This run uses the IHP SG13G2 PDK with a modified .lib file. The gates' delay, capacitance and power values were changed, so the results differ from those of the original IHP SG13G2. The other PDK files (.lef, .gds, wire RC) are unchanged.

===== config.mk =====
export PLATFORM = ihp-sg13g2
export DESIGN_NAME = mc_datapath_flat
export DESIGN_NICKNAME = d
export VERILOG_FILES = /design/src/rtl/mips_pkg.sv /design/src/rtl/mc_datapath_if.sv /design/src/rtl/mc_datapath_regfile.sv /design/src/rtl/mc_datapath.sv /design/src/flat_wrapper.sv
export SDC_FILE = /design/constraint.sdc
export NUM_CORES = 2
export LEC_CHECK = 0
export BUFFER_PORTS_ARGS = -buffer_cell sg13g2_buf_2
export CORE_ASPECT_RATIO = 0.9
export CORE_MARGIN = 20
export CORE_UTILIZATION = 66
export DETAILED_ROUTE_END_ITERATION = 16
export LIB_FILES = /design/modified/sg13g2_stdcell_typ_1p20V_25C.lib
export PLACE_DENSITY_LB_ADDON = 0.08
export SLEW_MARGIN = 20
export SYNTH_ARGS = -nofsm -noshare
export SYNTH_HDL_FRONTEND = slang
export SYNTH_SLANG_ARGS = --single-unit
export TNS_END_PERCENT = 30

===== constraint.sdc =====
create_clock -name clk -period 11.1 [get_ports clk]
set_input_delay 0.555 -clock clk [delete_from_list [all_inputs] [get_ports clk]]
set_output_delay 0.555 -clock clk [all_outputs]
set_load 0.01 [all_outputs]

===== src/rtl/mips_pkg.sv =====
// ---------------------------------------------------------------------------
// mips_pkg
// Definitions shared by the multicycle MIPS datapath and its control FSM /
// ALU decoder:
//   - ALU control codes (alucontrol encoding)
//   - next-PC and ALU-B select encodings
//   - opcode constants for the controller
//   - register-file geometry and a sign-extension helper
// ---------------------------------------------------------------------------
package mips_pkg;

    // Register-file geometry
    localparam int NUM_REGS   = 32;
    localparam int REG_ADDR_W = 5;

    // ALU control codes. Codes outside this set make the ALU return zero,
    // which is why these are plain constants rather than a closed enum.
    localparam logic [2:0] ALU_AND = 3'b000;
    localparam logic [2:0] ALU_OR  = 3'b001;
    localparam logic [2:0] ALU_ADD = 3'b010;
    localparam logic [2:0] ALU_SUB = 3'b110;
    localparam logic [2:0] ALU_SLT = 3'b111;

    // Next-PC source select
    typedef enum logic [1:0] {
        PCSRC_ALU    = 2'b00,
        PCSRC_ALUOUT = 2'b01,
        PCSRC_JUMP   = 2'b10,
        PCSRC_RSVD   = 2'b11
    } pcsrc_e;

    // ALU B-operand select
    typedef enum logic [1:0] {
        SRCB_REG   = 2'b00,
        SRCB_FOUR  = 2'b01,
        SRCB_IMM   = 2'b10,
        SRCB_IMMSH = 2'b11
    } srcb_e;

    // Opcodes decoded by the main controller
    localparam logic [5:0] OP_RTYPE = 6'b000000;
    localparam logic [5:0] OP_J     = 6'b000010;
    localparam logic [5:0] OP_BEQ   = 6'b000100;
    localparam logic [5:0] OP_ADDI  = 6'b001000;
    localparam logic [5:0] OP_LW    = 6'b100011;
    localparam logic [5:0] OP_SW    = 6'b101011;

    // Sign-extend a 16-bit immediate to a 32-bit word
    function automatic logic [31:0] sign_ext16(input logic [15:0] v);
        return {{16{v[15]}}, v};
    endfunction

endpackage


===== src/rtl/mc_datapath_if.sv =====
// ---------------------------------------------------------------------------
// mc_datapath_if
// Bundle between the control FSM / memory side and the multicycle datapath.
//   Controls (controller -> datapath): IorD, IRwrite, memtoreg, branch,
//     pcwrite, regwrite, regdst, alusrcA, alusrcB[1:0], pcsrc[1:0],
//     alucontrol[2:0]
//   Memory:   readdata (memory -> datapath), adr / writedata (datapath -> memory)
//   Status (datapath -> controller): op[5:0], funct[5:0], zero
// Modports:
//   master - controller/memory side
//   slave  - the datapath
// ---------------------------------------------------------------------------
interface mc_datapath_if #(
    parameter int WIDTH = 32
) ();

    logic             IorD;
    logic             IRwrite;
    logic             memtoreg;
    logic             branch;
    logic             pcwrite;
    logic             regwrite;
    logic             regdst;
    logic             alusrcA;
    logic [1:0]       alusrcB;
    logic [1:0]       pcsrc;
    logic [2:0]       alucontrol;
    logic [WIDTH-1:0] readdata;
    logic [WIDTH-1:0] adr;
    logic [WIDTH-1:0] writedata;
    logic [5:0]       op;
    logic [5:0]       funct;
    logic             zero;

    modport master (
        output IorD, IRwrite, memtoreg, branch, pcwrite, regwrite, regdst,
               alusrcA, alusrcB, pcsrc, alucontrol, readdata,
        input  adr, writedata, op, funct, zero
    );

    modport slave (
        input  IorD, IRwrite, memtoreg, branch, pcwrite, regwrite, regdst,
               alusrcA, alusrcB, pcsrc, alucontrol, readdata,
        output adr, writedata, op, funct, zero
    );

endinterface


===== src/rtl/mc_datapath_regfile.sv =====
// ---------------------------------------------------------------------------
// regfile
// 32 x 32 register file, two combinational read ports, one write port.
//   clk, reset_n   clock, asynchronous active-low reset (clears all entries)
//   ra1/rd1        read port 1
//   ra2/rd2        read port 2
//   we, wa, wd     write port, written on the rising edge when we = 1
//   ra3/rd3        third read port, only with MC_DATAPATH_DEBUG_EN defined
// Register 0 has no storage and always reads zero, so writes to it vanish.
// Reads are combinational from the stored value: a write lands at the edge,
// so a same-cycle read still sees the old contents.
// ---------------------------------------------------------------------------
module regfile
    import mips_pkg::*;
(
    input  logic                  clk,
    input  logic                  reset_n,
    input  logic [REG_ADDR_W-1:0] ra1,
    input  logic [REG_ADDR_W-1:0] ra2,
    input  logic                  we,
    input  logic [REG_ADDR_W-1:0] wa,
    input  logic [31:0]           wd,
    output logic [31:0]           rd1,
    output logic [31:0]           rd2
`ifdef MC_DATAPATH_DEBUG_EN
    ,
    input  logic [REG_ADDR_W-1:0] ra3,
    output logic [31:0]           rd3
`endif
);

    logic [31:0] rf_words [NUM_REGS];

    assign rf_words[0] = '0;

    // Each entry needs its own async clear, so the array is built as
    // individual registers rather than a RAM.
    generate
        for (genvar gi = 1; gi < NUM_REGS; gi++) begin : g_entry
            logic [31:0] entry_reg;

            always_ff @(posedge clk or negedge reset_n) begin
                if (!reset_n) begin
                    entry_reg <= '0;
                end else if (we && (wa == REG_ADDR_W'(gi))) begin
                    entry_reg <= wd;
                end
            end

            assign rf_words[gi] = entry_reg;
        end
    endgenerate

    assign rd1 = rf_words[ra1];
    assign rd2 = rf_words[ra2];

`ifdef MC_DATAPATH_DEBUG_EN
    assign rd3 = rf_words[ra3];
`endif

endmodule


===== src/rtl/mc_datapath.sv =====
// ---------------------------------------------------------------------------
// mc_datapath
// Multicycle MIPS datapath. Holds PC, IR, MDR, A, B, ALUOut and the register
// file, drives the unified instruction/data memory port and returns
// op/funct/zero to the control FSM and ALU decoder.
// Ports:
//   clk       rising-edge clock
//   reset_n   asynchronous active-low reset
//   bus       mc_datapath_if.slave: control strobes in, readdata in,
//             adr/writedata out, op/funct/zero out
//   dbg_addr  register-file debug read address   (MC_DATAPATH_DEBUG_EN only)
//   dbg_data  register-file debug read data      (MC_DATAPATH_DEBUG_EN only)
// Parameters:
//   WIDTH     datapath width, only 32 is supported
//   RESET_PC  PC value after reset
// Optional feature macro: MC_DATAPATH_DEBUG_EN adds the debug read port.
// ---------------------------------------------------------------------------
module mc_datapath
    import mips_pkg::*;
#(
    parameter int               WIDTH    = 32,
    parameter logic [WIDTH-1:0] RESET_PC = 32'h0000_0000
) (
    input  logic clk,
    input  logic reset_n,
    mc_datapath_if.slave bus
`ifdef MC_DATAPATH_DEBUG_EN
    ,
    input  logic [REG_ADDR_W-1:0] dbg_addr,
    output logic [WIDTH-1:0]      dbg_data
`endif
);

    // Architectural / non-architectural state
    logic [WIDTH-1:0] pc_reg;
    logic [WIDTH-1:0] ir_reg;
    logic [WIDTH-1:0] mdr_reg;
    logic [WIDTH-1:0] a_reg;
    logic [WIDTH-1:0] b_reg;
    logic [WIDTH-1:0] aluout_reg;

    // Combinational datapath nets
    logic [WIDTH-1:0]      rd1;
    logic [WIDTH-1:0]      rd2;
    logic [WIDTH-1:0]      signimm;
    logic [WIDTH-1:0]      src_a;
    logic [WIDTH-1:0]      src_b;
    logic [WIDTH-1:0]      alu_result;
    logic [WIDTH-1:0]      pc_next;
    logic [WIDTH-1:0]      rf_wd;
    logic [REG_ADDR_W-1:0] rf_wa;
    logic                  zero_flag;
    logic                  pcen;

    // Instruction fields
    assign signimm = sign_ext16(ir_reg[15:0]);

    // ALU operand selection
    always_comb begin
        src_a = bus.alusrcA ? a_reg : pc_reg;
    end

    always_comb begin
        src_b = b_reg;
        case (srcb_e'(bus.alusrcB))
            SRCB_REG:   src_b = b_reg;
            SRCB_FOUR:  src_b = WIDTH'(4);
            SRCB_IMM:   src_b = signimm;
            SRCB_IMMSH: src_b = {signimm[WIDTH-3:0], 2'b00};
            default:    src_b = b_reg;
        endcase
    end

    // ALU: add/sub wrap, slt is a signed compare, unknown codes give zero
    always_comb begin
        alu_result = '0;
        case (bus.alucontrol)
            ALU_ADD: alu_result = src_a + src_b;
            ALU_SUB: alu_result = src_a - src_b;
            ALU_AND: alu_result = src_a & src_b;
            ALU_OR:  alu_result = src_a | src_b;
            ALU_SLT: alu_result = {{(WIDTH-1){1'b0}},
                                   ($signed(src_a) < $signed(src_b))};
            default: alu_result = '0;
        endcase
    end

    assign zero_flag = (alu_result == '0);

    // Next PC. The reserved select reloads the current PC, so a stray
    // pcen with pcsrc = 11 leaves the PC where it is.
    always_comb begin
        pc_next = pc_reg;
        case (pcsrc_e'(bus.pcsrc))
            PCSRC_ALU:    pc_next = alu_result;
            PCSRC_ALUOUT: pc_next = aluout_reg;
            PCSRC_JUMP:   pc_next = {pc_reg[WIDTH-1:WIDTH-4], ir_reg[25:0], 2'b00};
            PCSRC_RSVD:   pc_next = pc_reg;
            default:      pc_next = pc_reg;
        endcase
    end

    assign pcen = bus.pcwrite | (bus.branch & zero_flag);

    // Write address/data come from the IR and MDR as they stand before the
    // edge, so an IR load in the same cycle does not redirect the write.
    assign rf_wa = bus.regdst ? ir_reg[15:11] : ir_reg[20:16];
    assign rf_wd = bus.memtoreg ? mdr_reg : aluout_reg;

    regfile u_regfile (
        .clk     (clk),
        .reset_n (reset_n),
        .ra1     (ir_reg[25:21]),
        .ra2     (ir_reg[20:16]),
        .we      (bus.regwrite),
        .wa      (rf_wa),
        .wd      (rf_wd),
        .rd1     (rd1),
        .rd2     (rd2)
`ifdef MC_DATAPATH_DEBUG_EN
        ,
        .ra3     (dbg_addr),
        .rd3     (dbg_data)
`endif
    );

    // State registers
    always_ff @(posedge clk or negedge reset_n) begin
        if (!reset_n) begin
            pc_reg     <= RESET_PC;
            ir_reg     <= '0;
            mdr_reg    <= '0;
            a_reg      <= '0;
            b_reg      <= '0;
            aluout_reg <= '0;
        end else begin
            if (pcen) begin
                pc_reg <= pc_next;
            end
            if (bus.IRwrite) begin
                ir_reg <= bus.readdata;
            end
            mdr_reg    <= bus.readdata;
            a_reg      <= rd1;
            b_reg      <= rd2;
            aluout_reg <= alu_result;
        end
    end

    // Outputs
    assign bus.adr       = bus.IorD ? aluout_reg : pc_reg;
    assign bus.writedata = b_reg;
    assign bus.op        = ir_reg[31:26];
    assign bus.funct     = ir_reg[5:0];
    assign bus.zero      = zero_flag;

endmodule


===== src/flat_wrapper.sv =====
// flat-port wrapper written by rule: the top's interface ports become plain ports
module mc_datapath_flat import mips_pkg::*;
#(
    parameter int               WIDTH    = 32,
    parameter logic [WIDTH-1:0] RESET_PC = 32'h0000_0000
)
  (clk, reset_n, bus_IorD, bus_IRwrite, bus_memtoreg, bus_branch, bus_pcwrite, bus_regwrite, bus_regdst, bus_alusrcA, bus_alusrcB, bus_pcsrc, bus_alucontrol, bus_readdata, bus_adr, bus_writedata, bus_op, bus_funct, bus_zero);
  mc_datapath_if #(.WIDTH(WIDTH)) bus_i ();
  input  logic clk;
  input  logic reset_n;
  input wire logic [$bits(bus_i.IorD)-1:0] bus_IorD;
  input wire logic [$bits(bus_i.IRwrite)-1:0] bus_IRwrite;
  input wire logic [$bits(bus_i.memtoreg)-1:0] bus_memtoreg;
  input wire logic [$bits(bus_i.branch)-1:0] bus_branch;
  input wire logic [$bits(bus_i.pcwrite)-1:0] bus_pcwrite;
  input wire logic [$bits(bus_i.regwrite)-1:0] bus_regwrite;
  input wire logic [$bits(bus_i.regdst)-1:0] bus_regdst;
  input wire logic [$bits(bus_i.alusrcA)-1:0] bus_alusrcA;
  input wire logic [$bits(bus_i.alusrcB)-1:0] bus_alusrcB;
  input wire logic [$bits(bus_i.pcsrc)-1:0] bus_pcsrc;
  input wire logic [$bits(bus_i.alucontrol)-1:0] bus_alucontrol;
  input wire logic [$bits(bus_i.readdata)-1:0] bus_readdata;
  output wire logic [$bits(bus_i.adr)-1:0] bus_adr;
  output wire logic [$bits(bus_i.writedata)-1:0] bus_writedata;
  output wire logic [$bits(bus_i.op)-1:0] bus_op;
  output wire logic [$bits(bus_i.funct)-1:0] bus_funct;
  output wire logic [$bits(bus_i.zero)-1:0] bus_zero;
  assign bus_i.IorD = bus_IorD;
  assign bus_i.IRwrite = bus_IRwrite;
  assign bus_i.memtoreg = bus_memtoreg;
  assign bus_i.branch = bus_branch;
  assign bus_i.pcwrite = bus_pcwrite;
  assign bus_i.regwrite = bus_regwrite;
  assign bus_i.regdst = bus_regdst;
  assign bus_i.alusrcA = bus_alusrcA;
  assign bus_i.alusrcB = bus_alusrcB;
  assign bus_i.pcsrc = bus_pcsrc;
  assign bus_i.alucontrol = bus_alucontrol;
  assign bus_i.readdata = bus_readdata;
  assign bus_adr = bus_i.adr;
  assign bus_writedata = bus_i.writedata;
  assign bus_op = bus_i.op;
  assign bus_funct = bus_i.funct;
  assign bus_zero = bus_i.zero;
  mc_datapath #(.WIDTH(WIDTH), .RESET_PC(RESET_PC)) u_core (.clk(clk), .reset_n(reset_n), .bus(bus_i));
endmodule

===== ihp-sg13g2_excerpts/config.mk =====
# Some lines of ihp-sg13g2/config.mk
# A value set with ?= is a default, which the design's own settings replace.
export DONT_USE_CELLS += \
sg13g2_lgcp_1 \
sg13g2_sighold \
sg13g2_slgcp_1 \
sg13g2_dfrbp_2
export IO_PLACER_V ?= Metal2
export IO_PLACER_H ?= Metal3
export MIN_ROUTING_LAYER    ?= Metal2
export MAX_ROUTING_LAYER    ?= Metal5

===== ihp-sg13g2_excerpts/tech.lef =====
# Some lines of ihp-sg13g2/lef/sg13g2_tech.lef
LAYER Metal2
  TYPE ROUTING ;
  DIRECTION VERTICAL ;
  PITCH 0.48 ;
  WIDTH 0.20 ;
END Metal2
LAYER Metal3
  TYPE ROUTING ;
  DIRECTION HORIZONTAL ;
  PITCH 0.42 ;
  WIDTH 0.20 ;
END Metal3
LAYER Metal4
  TYPE ROUTING ;
  DIRECTION VERTICAL ;
  PITCH 0.48 ;
  WIDTH 0.20 ;
END Metal4
LAYER Metal5
  TYPE ROUTING ;
  DIRECTION HORIZONTAL ;
  PITCH 0.42 ;
  WIDTH 0.20 ;
END Metal5
# Some lines of ihp-sg13g2/lef/sg13g2_stdcell.lef
SITE CoreSite
  CLASS CORE ;
  SIZE 0.48 BY 3.78 ;
END CoreSite

===== ihp-sg13g2_excerpts/setRC.tcl =====
# Some lines of ihp-sg13g2/setRC.tcl
# Resistance in kohm and capacitance in pF, per um of wire. Final timing uses extracted values instead.
set_layer_rc -layer Metal2 -resistance 2.53519E-03 -capacitance 1.69121E-04
set_layer_rc -layer Metal3 -resistance 1.54329E-03 -capacitance 1.82832E-04
set_layer_rc -layer Metal4 -resistance 6.31424E-04 -capacitance 1.66454E-04
set_layer_rc -layer Metal5 -resistance 6.84051E-04 -capacitance 8.57431E-05
set_wire_rc -signal -resistance 2.07259E-03 -capacitance 1.73072E-04
set_wire_rc -clock -resistance 2.48603E-03 -capacitance 1.44812E-04

===== ihp-sg13g2_excerpts/modified/cells.lib =====
/* Modified .lib (not the original IHP SG13G2 values) */
/* An excerpt, not the whole library; the values are the modified ones that the flow read. It holds,
   for a selection of cell families, the type with the most instances after synthesis. Some cells of
   the worst setup path after synthesis are included. Delay tables are given for some arcs of that
   path, cut to the rows and columns near its slews and loads. Of an arc's conditions, only those
   that set its delay on the path are kept. Further tables are examples, with their first few index
   points only. Everything else is left out. */
/* /design/modified/sg13g2_stdcell_typ_1p20V_25C.lib (modified) */
library (sg13g2_stdcell_typ_1p20V_25C) {
  delay_model : table_lookup;
  capacitive_load_unit (1,pf);
  leakage_power_unit : "1pW";
  time_unit : "1ns";
  voltage_unit : "1V";
  input_threshold_pct_fall : 50;
  input_threshold_pct_rise : 50;
  nom_voltage : 1.2;
  output_threshold_pct_fall : 50;
  output_threshold_pct_rise : 50;
  slew_lower_threshold_pct_fall : 20;
  slew_lower_threshold_pct_rise : 20;
  slew_upper_threshold_pct_fall : 80;
  slew_upper_threshold_pct_rise : 80;
  power_lut_template (POWER_7x7ds1) {
    variable_1 : input_transition_time;
    variable_2 : total_output_net_capacitance;
  }
  lu_table_template (TIMING_DELAY_7x7ds1) {
    variable_1 : input_net_transition;
    variable_2 : total_output_net_capacitance;
  }
  power_lut_template (passive_POWER_7x1ds1) {
    variable_1 : input_transition_time;
  }
  cell (sg13g2_a21o_1) {
    area : 12.7008;
    pin (X) {
      direction : "output";
      function : "((A1*A2)+B1)";
      max_capacitance : 0.3;
      timing () {
        related_pin : "A2";
        timing_sense : positive_unate;
        timing_type : combinational;
        when : "!B1";
        cell_fall (TIMING_DELAY_7x7ds1) {
          index_1 ("0.0186, 0.0966");
          index_2 ("0.001, 0.0234");
          values ( \
            "0.136752, 0.224445", \
            "0.179253, 0.267841" \
          );
        }
      }
    }
    pin (A1) {
      direction : "input";
      capacitance : 0.00388614;
      rise_capacitance : 0.00387527;
      fall_capacitance : 0.00389702;
    }
    pin (A2) {
      direction : "input";
      capacitance : 0.0040145;
      rise_capacitance : 0.00407749;
      fall_capacitance : 0.00395149;
    }
    pin (B1) {
      direction : "input";
      capacitance : 0.00376323;
      rise_capacitance : 0.00385522;
      fall_capacitance : 0.00367125;
    }
  }
  cell (sg13g2_a21oi_1) {
    area : 9.072;
    cell_leakage_power : 68.6862;
    pin (Y) {
      direction : "output";
      function : "!((A1*A2)+B1)";
      max_capacitance : 0.3;
    }
    pin (A1) {
      direction : "input";
      capacitance : 0.00430991;
      rise_capacitance : 0.00426987;
      fall_capacitance : 0.00434995;
    }
    pin (A2) {
      direction : "input";
      capacitance : 0.00436077;
      rise_capacitance : 0.00442702;
      fall_capacitance : 0.00429452;
    }
    pin (B1) {
      direction : "input";
      capacitance : 0.00411595;
      rise_capacitance : 0.00421678;
      fall_capacitance : 0.00401514;
    }
  }
  cell (sg13g2_and2_1) {
    area : 9.072;
    cell_leakage_power : 78.4377;
    pin (X) {
      direction : "output";
      function : "(A*B)";
      max_capacitance : 0.3;
      timing () {
        related_pin : "A";
        timing_sense : positive_unate;
        timing_type : combinational;
        cell_rise (TIMING_DELAY_7x7ds1) {
          index_1 ("0.0186, 0.0966, 0.174");
          index_2 ("0.001, 0.0234");
          values ( \
            "0.0629826, 0.128328", \
            "0.0935628, 0.159833", \
            "0.11363, 0.180685" \
          );
        }
      }
    }
    pin (A) {
      direction : "input";
      capacitance : 0.00325448;
      rise_capacitance : 0.00325679;
      fall_capacitance : 0.00325215;
    }
    pin (B) {
      direction : "input";
      capacitance : 0.00324623;
      rise_capacitance : 0.00331456;
      fall_capacitance : 0.00317791;
    }
  }
  cell (sg13g2_buf_1) {
    area : 7.2576;
    cell_leakage_power : 118.039;
    pin (X) {
      direction : "output";
      function : "A";
      max_capacitance : 0.3;
    }
    pin (A) {
      direction : "input";
      capacitance : 0.00282924;
      rise_capacitance : 0.00286591;
      fall_capacitance : 0.00279256;
    }
  }
  cell (sg13g2_buf_4) {
    area : 14.5152;
    pin (X) {
      direction : "output";
      function : "A";
      max_capacitance : 1.2;
      timing () {
        related_pin : "A";
        timing_sense : positive_unate;
        timing_type : combinational;
        cell_fall (TIMING_DELAY_7x7ds1) {
          index_1 ("0.0186, 0.0966, 0.174");
          index_2 ("0.001, 0.0936, 0.156");
          values ( \
            "0.063069, 0.127912, 0.16368", \
            "0.100844, 0.166706, 0.202631", \
            "0.12577, 0.193739, 0.229633" \
          );
        }
      }
    }
    pin (A) {
      direction : "input";
      capacitance : 0.00462769;
      rise_capacitance : 0.004824;
      fall_capacitance : 0.00443139;
    }
  }
  cell (sg13g2_dfrbpq_1) {
    area : 48.9888;
    cell_leakage_power : 408.413;
    pin (Q) {
      direction : "output";
      function : "IQ";
      max_capacitance : 0.3;
      timing () {
        related_pin : "CLK";
        timing_sense : non_unate;
        timing_type : rising_edge;
        cell_rise (TIMING_DELAY_7x7ds1) {
          index_1 ("0.0186, 0.0966, 0.174");
          index_2 ("0.001, 0.0234");
          values ( \
            "0.131302, 0.186107", \
            "0.162862, 0.21815", \
            "0.184424, 0.23961" \
          );
        }
      }
    }
    pin (CLK) {
      direction : "input";
      capacitance : 0.00382216;
      rise_capacitance : 0.0040977;
      fall_capacitance : 0.00350069;
      internal_power () {
        rise_power (passive_POWER_7x1ds1) {
          index_1 ("0.0186, 0.0966, 0.174");
          values ( \
            "0.0124829, 0.0120464, 0.0120762" \
          );
        }
      }
    }
    pin (D) {
      direction : "input";
      capacitance : 0.00195908;
      rise_capacitance : 0.00194515;
      fall_capacitance : 0.00197301;
    }
    pin (RESET_B) {
      direction : "input";
      capacitance : 0.00701959;
      rise_capacitance : 0.00703329;
      fall_capacitance : 0.00700816;
    }
    ff (IQ,IQN) {
      clear : "RESET_B'";
      clocked_on : "CLK";
      next_state : "D";
    }
  }
  cell (sg13g2_inv_1) {
    area : 5.4432;
    cell_leakage_power : 66.1534;
    pin (Y) {
      direction : "output";
      function : "!(A)";
      max_capacitance : 0.3;
      timing () {
        related_pin : "A";
        timing_sense : negative_unate;
        timing_type : combinational;
        cell_rise (TIMING_DELAY_7x7ds1) {
          index_1 ("0.0186, 0.0966");
          index_2 ("0.001, 0.0234");
          values ( \
            "0.0180969, 0.0747093", \
            "0.0350534, 0.112094" \
          );
        }
      }
    }
    pin (A) {
      direction : "input";
      capacitance : 0.00301082;
      rise_capacitance : 0.00306516;
      fall_capacitance : 0.0029565;
    }
  }
  cell (sg13g2_mux2_1) {
    area : 18.144;
    cell_leakage_power : 120.706;
    pin (X) {
      direction : "output";
      function : "(!S*A0)+(S*A1)";
      max_capacitance : 0.3;
      timing () {
        related_pin : "S";
        timing_sense : negative_unate;
        timing_type : combinational;
        when : "(A0 * !A1)";
        cell_fall (TIMING_DELAY_7x7ds1) {
          index_1 ("0.0186, 0.0966");
          index_2 ("0.001, 0.0234");
          values ( \
            "0.117816, 0.173981", \
            "0.146193, 0.202297" \
          );
        }
      }
    }
    pin (A0) {
      direction : "input";
      capacitance : 0.00314202;
      rise_capacitance : 0.00319;
      fall_capacitance : 0.00309403;
    }
    pin (A1) {
      direction : "input";
      capacitance : 0.00325961;
      rise_capacitance : 0.0033074;
      fall_capacitance : 0.00321182;
    }
    pin (S) {
      direction : "input";
      capacitance : 0.00570685;
      rise_capacitance : 0.00575915;
      fall_capacitance : 0.00565455;
    }
  }
  cell (sg13g2_nand2_1) {
    area : 7.2576;
    cell_leakage_power : 64.184;
    pin (Y) {
      direction : "output";
      function : "!(A*B)";
      max_capacitance : 0.3;
      internal_power () {
        related_pin : "B";
        rise_power (POWER_7x7ds1) {
          index_1 ("0.0186, 0.0966");
          index_2 ("0.001, 0.0234, 0.039");
          values ( \
            "0.00168797, 0.00181564, 0.00179428", \
            "0.00155596, 0.00169785, 0.00170234" \
          );
        }
      }
    }
    pin (A) {
      direction : "input";
      capacitance : 0.00409802;
      rise_capacitance : 0.00415725;
      fall_capacitance : 0.00403879;
    }
    pin (B) {
      direction : "input";
      capacitance : 0.00422893;
      rise_capacitance : 0.00439636;
      fall_capacitance : 0.00406148;
    }
  }
  cell (sg13g2_nand4_1) {
    area : 10.8864;
    pin (Y) {
      direction : "output";
      function : "!(A*B*C*D)";
      max_capacitance : 0.3;
      timing () {
        related_pin : "D";
        timing_sense : negative_unate;
        timing_type : combinational;
        cell_fall (TIMING_DELAY_7x7ds1) {
          index_1 ("0.174, 0.3294");
          index_2 ("0.001, 0.0234, 0.039");
          values ( \
            "0.170775, 0.423139, 0.589793", \
            "0.205862, 0.47792, 0.648765" \
          );
        }
      }
    }
    pin (A) {
      direction : "input";
      capacitance : 0.00407686;
      rise_capacitance : 0.00412151;
      fall_capacitance : 0.0040322;
    }
    pin (B) {
      direction : "input";
      capacitance : 0.00427468;
      rise_capacitance : 0.00441191;
      fall_capacitance : 0.00413744;
    }
    pin (C) {
      direction : "input";
      capacitance : 0.00430128;
      rise_capacitance : 0.00445656;
      fall_capacitance : 0.004146;
    }
    pin (D) {
      direction : "input";
      capacitance : 0.00425906;
      rise_capacitance : 0.0044322;
      fall_capacitance : 0.00408594;
    }
  }
  cell (sg13g2_nor2_1) {
    area : 7.2576;
    cell_leakage_power : 56.388;
    pin (Y) {
      direction : "output";
      function : "!(A+B)";
      max_capacitance : 0.3;
    }
    pin (A) {
      direction : "input";
      capacitance : 0.00398329;
      rise_capacitance : 0.00394596;
      fall_capacitance : 0.00402063;
    }
    pin (B) {
      direction : "input";
      capacitance : 0.00382397;
      rise_capacitance : 0.00392053;
      fall_capacitance : 0.0037274;
    }
  }
  cell (sg13g2_nor4_2) {
    area : 21.7728;
    pin (Y) {
      direction : "output";
      function : "!(A+B+C+D)";
      max_capacitance : 0.6;
      timing () {
        related_pin : "B";
        timing_sense : negative_unate;
        timing_type : combinational;
        cell_rise (TIMING_DELAY_7x7ds1) {
          index_1 ("0.0966, 0.174");
          index_2 ("0.001, 0.0468");
          values ( \
            "0.144949, 0.448699", \
            "0.163112, 0.472056" \
          );
        }
      }
    }
    pin (A) {
      direction : "input";
      capacitance : 0.00754413;
      rise_capacitance : 0.00745698;
      fall_capacitance : 0.00763127;
    }
    pin (B) {
      direction : "input";
      capacitance : 0.00748948;
      rise_capacitance : 0.00746675;
      fall_capacitance : 0.0075122;
    }
    pin (C) {
      direction : "input";
      capacitance : 0.0074304;
      rise_capacitance : 0.0074672;
      fall_capacitance : 0.0073936;
    }
    pin (D) {
      direction : "input";
      capacitance : 0.0072495;
      rise_capacitance : 0.00749147;
      fall_capacitance : 0.00700753;
    }
  }
  cell (sg13g2_o21ai_1) {
    area : 9.072;
    cell_leakage_power : 112.71;
    pin (Y) {
      direction : "output";
      function : "!((A1+A2)*B1)";
      max_capacitance : 0.3;
      timing () {
        related_pin : "A1";
        timing_sense : negative_unate;
        timing_type : combinational;
        cell_fall (TIMING_DELAY_7x7ds1) {
          index_1 ("0.0186, 0.0966, 0.174");
          index_2 ("0.001, 0.0234, 0.039");
          values ( \
            "0.0458793, 0.13997, 0.204035", \
            "0.0724801, 0.174789, 0.239318", \
            "0.0889871, 0.204235, 0.271312" \
          );
        }
      }
      internal_power () {
        related_pin : "B1";
        rise_power (POWER_7x7ds1) {
          index_1 ("0.0186, 0.0966, 0.174");
          index_2 ("0.001, 0.0234");
          values ( \
            "0.00191602, 0.00249704", \
            "0.0017425, 0.00223001", \
            "0.00191025, 0.00206635" \
          );
        }
      }
    }
    pin (A1) {
      direction : "input";
      capacitance : 0.00340527;
      rise_capacitance : 0.00349882;
      fall_capacitance : 0.00331171;
    }
    pin (A2) {
      direction : "input";
      capacitance : 0.00337401;
      rise_capacitance : 0.00356282;
      fall_capacitance : 0.0031852;
    }
    pin (B1) {
      direction : "input";
      capacitance : 0.00324173;
      rise_capacitance : 0.00333262;
      fall_capacitance : 0.00315084;
    }
  }
  cell (sg13g2_or2_1) {
    area : 9.072;
    cell_leakage_power : 79.2775;
    pin (X) {
      direction : "output";
      function : "(A+B)";
      max_capacitance : 0.3;
      timing () {
        related_pin : "A";
        timing_sense : positive_unate;
        timing_type : combinational;
        cell_rise (TIMING_DELAY_7x7ds1) {
          index_1 ("0.0186, 0.0966, 0.174");
          index_2 ("0.001, 0.0234");
          values ( \
            "0.0484754, 0.105213", \
            "0.0804361, 0.137624", \
            "0.101047, 0.158983" \
          );
        }
      }
    }
    pin (A) {
      direction : "input";
      capacitance : 0.00291312;
      rise_capacitance : 0.00290197;
      fall_capacitance : 0.00292426;
    }
    pin (B) {
      direction : "input";
      capacitance : 0.0027106;
      rise_capacitance : 0.00277177;
      fall_capacitance : 0.00264942;
    }
  }
  cell (sg13g2_xnor2_1) {
    area : 14.5152;
    cell_leakage_power : 190.872;
    pin (Y) {
      direction : "output";
      function : "!(A^B)";
      max_capacitance : 0.3;
      timing () {
        related_pin : "A";
        timing_sense : non_unate;
        timing_type : combinational;
        cell_rise (TIMING_DELAY_7x7ds1) {
          index_1 ("0.0186, 0.0966");
          index_2 ("0.001, 0.0234, 0.039");
          values ( \
            "0.0669072, 0.22929, 0.339907", \
            "0.100783, 0.268857, 0.379921" \
          );
        }
      }
    }
    pin (A) {
      direction : "input";
      capacitance : 0.00601532;
      rise_capacitance : 0.00605083;
      fall_capacitance : 0.0059798;
    }
    pin (B) {
      direction : "input";
      capacitance : 0.00544449;
      rise_capacitance : 0.00546728;
      fall_capacitance : 0.0054217;
    }
  }
}

The following results are with the modified .lib, not the original.
# [Use of the excerpt's cells after synthesis]
[synth_cell_usage] cell="dfrbpq_1" n=1184 total_area_um2=58002.7
[synth_cell_usage] cell="o21ai_1" n=1167 total_area_um2=10587.0
[synth_cell_usage] cell="nand2_1" n=1027 total_area_um2=7453.6
[synth_cell_usage] cell="buf_1" n=704 total_area_um2=5109.4
[synth_cell_usage] cell="a21oi_1" n=475 total_area_um2=4309.2
[synth_cell_usage] cell="mux2_1" n=397 total_area_um2=7203.2
[synth_cell_usage] cell="nor2_1" n=320 total_area_um2=2322.4
[synth_cell_usage] cell="a21o_1" n=58 total_area_um2=736.6
[synth_cell_usage] cell="nand4_1" n=50 total_area_um2=544.3
[synth_cell_usage] cell="and2_1" n=49 total_area_um2=444.5
[synth_cell_usage] cell="inv_1" n=43 total_area_um2=234.1
[synth_cell_usage] cell="xnor2_1" n=32 total_area_um2=464.5
[synth_cell_usage] cell="or2_1" n=27 total_area_um2=244.9
[synth_cell_usage] cell="buf_4" n=13 total_area_um2=188.7
[synth_cell_usage] cell="nor4_2" n=3 total_area_um2=65.3
[synth_cell_usage] cell="other types (22)" n=1186 total_area_um2=22815.6
[synth_cell_usage] cell="all cells" n=6735 total_area_um2=120726.1

# [Slew, load and delay along the worst setup path after synthesis]
# Ideal clock, no wire load.
[synth_launch] path_kind="input port to flip-flop" input_arrival_ns=0.5550
[synth_path_arcs] cell="buf_8" pins="A->X" edge_in_out="rise->rise" in_slew_ns=0.0000 fanout=3 output_load_pF=0.0383 cell_delay_ns=0.0620
[synth_path_arcs] cell="buf_8" pins="A->X" edge_in_out="rise->rise" in_slew_ns=0.0319 fanout=10 output_load_pF=0.0488 cell_delay_ns=0.0819
[synth_path_arcs] cell="mux2_1" pins="S->X" edge_in_out="rise->fall" in_slew_ns=0.0384 fanout=1 output_load_pF=0.0032 cell_delay_ns=0.1306
[synth_path_arcs] cell="buf_2" pins="A->X" edge_in_out="fall->fall" in_slew_ns=0.0308 fanout=5 output_load_pF=0.0182 cell_delay_ns=0.0908
[synth_path_arcs] cell="a21o_1" pins="A2->X" edge_in_out="fall->fall" in_slew_ns=0.0413 fanout=2 output_load_pF=0.0085 cell_delay_ns=0.1786
[synth_path_arcs] cell="a221oi_1" pins="B2->Y" edge_in_out="fall->rise" in_slew_ns=0.0593 fanout=3 output_load_pF=0.0153 cell_delay_ns=0.3401
[synth_path_arcs] cell="nor2_2" pins="A->Y" edge_in_out="rise->fall" in_slew_ns=0.3500 fanout=4 output_load_pF=0.0187 cell_delay_ns=0.1623
[synth_path_arcs] cell="a221oi_1" pins="B1->Y" edge_in_out="fall->rise" in_slew_ns=0.1145 fanout=1 output_load_pF=0.0033 cell_delay_ns=0.2012
[synth_path_arcs] cell="buf_2" pins="A->X" edge_in_out="rise->rise" in_slew_ns=0.1543 fanout=5 output_load_pF=0.0206 cell_delay_ns=0.1440
[synth_path_arcs] cell="a21o_1" pins="A2->X" edge_in_out="rise->rise" in_slew_ns=0.0581 fanout=3 output_load_pF=0.0163 cell_delay_ns=0.2037
[synth_path_arcs] cell="a21oi_2" pins="A1->Y" edge_in_out="rise->fall" in_slew_ns=0.1085 fanout=5 output_load_pF=0.0196 cell_delay_ns=0.1539
[synth_path_arcs] cell="a221oi_1" pins="B2->Y" edge_in_out="fall->rise" in_slew_ns=0.1191 fanout=1 output_load_pF=0.0048 cell_delay_ns=0.2408
[synth_path_arcs] cell="buf_4" pins="A->X" edge_in_out="rise->rise" in_slew_ns=0.1832 fanout=8 output_load_pF=0.0289 cell_delay_ns=0.1703
[synth_path_arcs] cell="o21ai_1" pins="A1->Y" edge_in_out="rise->fall" in_slew_ns=0.0528 fanout=1 output_load_pF=0.0044 cell_delay_ns=0.0725
[synth_path_arcs] cell="buf_4" pins="A->X" edge_in_out="fall->fall" in_slew_ns=0.0488 fanout=4 output_load_pF=0.0218 cell_delay_ns=0.0923
[synth_path_arcs] cell="nor4_2" pins="A->Y" edge_in_out="fall->rise" in_slew_ns=0.0328 fanout=1 output_load_pF=0.0032 cell_delay_ns=0.1421
[synth_path_arcs] cell="nand2b_1" pins="A_N->Y" edge_in_out="rise->rise" in_slew_ns=0.1081 fanout=2 output_load_pF=0.0083 cell_delay_ns=0.1485
[synth_path_arcs] cell="nand4_1" pins="A->Y" edge_in_out="rise->fall" in_slew_ns=0.0867 fanout=1 output_load_pF=0.0075 cell_delay_ns=0.1807
[synth_path_arcs] cell="nor4_2" pins="B->Y" edge_in_out="fall->rise" in_slew_ns=0.1702 fanout=4 output_load_pF=0.0177 cell_delay_ns=0.2747
[synth_path_arcs] cell="nand4_1" pins="D->Y" edge_in_out="rise->fall" in_slew_ns=0.2352 fanout=3 output_load_pF=0.0164 cell_delay_ns=0.3629
[synth_path_arcs] cell="a221oi_1" pins="B2->Y" edge_in_out="fall->rise" in_slew_ns=0.2973 fanout=1 output_load_pF=0.0039 cell_delay_ns=0.2878
[synth_path_arcs] cell="a21o_1" pins="B1->X" edge_in_out="rise->rise" in_slew_ns=0.1970 fanout=1 output_load_pF=0.0020 cell_delay_ns=0.1572
[synth_capture] arrival_time_ns=4.4339 required_time_ns=10.9972 path_slack_ns=6.5633

The following results are with the modified .lib, not the original.
==> impl_metrics.yaml <==
yosys:
  synth_ff_type: "dfrbpq_1"
  avgSynthCellArea_um2: 17.9
  ys.warnings.count: 1
  synth_area_leader_cell: "dfrbpq_1"
  netlist.area_leader.share_pct: 48.0
  synthCells: 6735
  yosys-top-cells-count: "dfrbpq_1, o21ai_1, nand2_1"
  synth_fp_nets: 6784
  synth_cell_types: 37
  synth_area_um2: 121000
  synth.area.top_cells: "dfrbpq_1, mux4_1, o21ai_1"
  ys_ff_latch: 1184
  yosysSeqAreaShare_pct: 48.0
  synth.most_common_cell: "dfrbpq_1"
final_layout:
  layout-drive-gt1-share_pct: 4.90
  fin_nets: 7398
  regArea_um2: 58000
  fillers: 7475
  syn2layout_area_growth_pct: 10.3
  final_area_um2: 133000
  multiInputGateArea_um2: 56700
  finish.utilization_pct: 73.8
  largest_reg_flops: 992
clock_tree:
  clock-sinks: 1184
  cts_setup_buffers: 0
  path_clk_slew_ns: 0.03
  htreeDepth: 5
  cts-root-buf: "buf_16"
  cts_buffer_depth: 4
  cts_tree: "done"
  cts_buffers: 198
  hold_buffers: 0
  clk_latency_ns: 0.46
  cts.repair.resized: 0
place:
  io_buffer_count: 125
  dp_hpwl_um: 236000
  place_area_um2: 124000
  gp_congestion: 0.556
pwr:
  p_leak_nw: 3290
  finalPower_mw: 16.3
  power_density_nw_per_um2: 122
  ir_drop_v: 0.00646
sta:
  tns_ns: 0
  grt_setup_unrepaired: "false"
  drv_fanout: 1
  slew_viol_final: 0
  relSlewSlack_pct: 51.8
  setup_viol: 0
  final.setup_skew_ns: 0.0157
  max_freq_ghz: 0.142
  post-route-period-util_pct: 63.6
  whs_ns: 0.190
  final_hold_viol_count: 0
  max_slew.worst_pin.slew_ns: 1.21
  fin_crit_ns: 7.06
critical_path:
  r2r-end: "u_core.pc_reg[10]"
  timing.critical_path.from: "bus_alusrcB[1]"
  path_delay_family: "compound AO/OA/AOI/OAI gates"
  cp_common_cell: "buf_1"
  worstSetupEndpoint: "u_core.pc_reg[10]"
  crit_cells: 22
  slowest_stage: "a221oi_1"
  crit_fanout: 8
  cp_slowest_stage_delay_ns: 0.82
  worstSetupPathType: "in2reg"
  rr_startpoint: "u_core.ir_reg[6]"
  arrival_ns: 7.43
  path_cells: "buf_2 > buf_1 > buf_1 > buf_1 > mux2_1 > a21o_1 > a221oi_1 > nor2_2 > a221oi_1 > a21o_1 > a21oi_2 > a221oi_1 > o21ai_1 > nor4_2 > nand2b_1 > nand4_1 > nor4_2 > nand3_1 > a22oi_1 > buf_1 > buf_1 > mux2_1"
  startpoint_type: "input pin"
  cp.required_ns: 11.46
  r2r_slack_ns: 4.57
  setup.worst_path.end_class: "flip-flop"
  rr_worst_depth: 17
  cp.buffers_inverters: 6
detailed_routing:
  drc_errors: 0
  ant_nets: 0
  finalWirelength_um: 308000
  drt_iter0_drc: 4506
  wire_per_inst_um: 41.8
  vias: 57862
  routed_via_density: 7.85
  firstDrtPassIters: 5
run_status:
  violations: "max-fanout violations"
  status: "complete, but fails checks"
die:
  num_rows: 106
  die_w_um: 491
  num_io_pins: 126
  start_util_pct: 66.9
  taps: 0
  dieArea_um2: 219000
  die_h_um: 446
  core_area_um2: 180000
global_route:
  grt_max_degree: 17
  grt-ovfl-total: 0
  grt_pass1_wl_um: 445000
  track_usage_pct: 17.6
  grt_pass1_vias: 55360
  antenna_found_initial: 4
min_path:
  min_path_type: "in2reg"
flow_run:
  maxCapViolations: 0
## worst min path at each step
stage                            from                  to  slack (ns)  cells after the start
global placement    u_core.ir_reg[30]   u_core.ir_reg[30]        0.26                      1
CTS                   bus_readdata[5]   u_core.mdr_reg[5]        0.06                      1
global route          bus_readdata[5]   u_core.mdr_reg[5]        0.06                      1
floorplan           u_core.ir_reg[31]   u_core.ir_reg[31]        0.25                      1
detailed placement  u_core.ir_reg[30]   u_core.ir_reg[30]        0.26                      1
finish               bus_readdata[30]  u_core.mdr_reg[30]        0.19                      1
## cells by family after synthesis
group / share of synthesized area, %
xor gates and xnor gates: 0.481
buffers and inverters: 5.01
muxes: 17.5
and+or+nand+nor: 13.6
DFF: 48.0
AOI/OAI and AO/OA: 15.4
## cell usage in the layout, fill, tap and decap left out, types with 3 or more instances in the layout
cell       instances
dfrbpq_1        1184
and4_1             7
and2_1            49
a22oi_1           61
or4_1             12
nor4_2             3
xor2_1             8
nor4_1            16
a21oi_2           13
or3_1              8
mux4_1           364
nand4_1           50
inv_1             43
o21ai_1         1167
nand2b_1         169
or2_1             27
buf_1           1045
nor2_2             4
buf_16           209
nor2_1           320
and3_1            24
nand3_1           61
a221oi_1         143
antennanp          6
a21o_1            58
nand3b_1          13
mux2_1           397
buf_2            125
nor3_1            97
nor2b_1          143
xnor2_1           32
a21oi_1          475
nand2_1         1027
## power breakdown
| part | switching, mW | internal (mW) |
|---|---|---|
| combinational | 1.79 | 1.45 |
| clock | 1.66 | 2.18 |
| sequential | 0.752 | 8.46 |
## cell type report
type / instances / area share [%]
clock buffers: 211 / 7.14
multi-input cells: 4752 / 42.6
clock inverters: 1 / 0.0136
diodes: 6 / 0.0245
inverters: 43 / 0.176
flip-flops and latches: 1184 / 43.5
repair buffers: 1170 / 6.55
## stage by stage
| stage | cells | worst slack (ns) |
|---|---|---|
| 2_1_floorplan | 6735 | 6.56 |
| 3_3_place_gp | 7149 | 3.88 |
| 3_5_place_dp | 7149 | 3.79 |
| 4_1_cts | 7361 | 4.31 |
| 5_1_grt | 7361 | 3.72 |
| 6_report | 7367 | 4.04 |
## worst reg2reg max path, delay by kind of cell (launching register included)
family	cells	stage delay, ns
buffers and inverters	2	0.70
AND/OR/NAND/NOR	5	1.33
multiplexers	2	0.36
AO/OA/AOI/OAI	8	3.87
flip-flops	1	0.18
## layer usage
layer	GRT usage (%)	up-vias	wire length [µm]
Metal5	0.0936	-	1380
Metal4	1.24	113	23700
Metal3	29.6	3017	144000
Metal2	40.4	28114	138000
Metal1	-	26618	-
(Power assumes the default switching activity.)
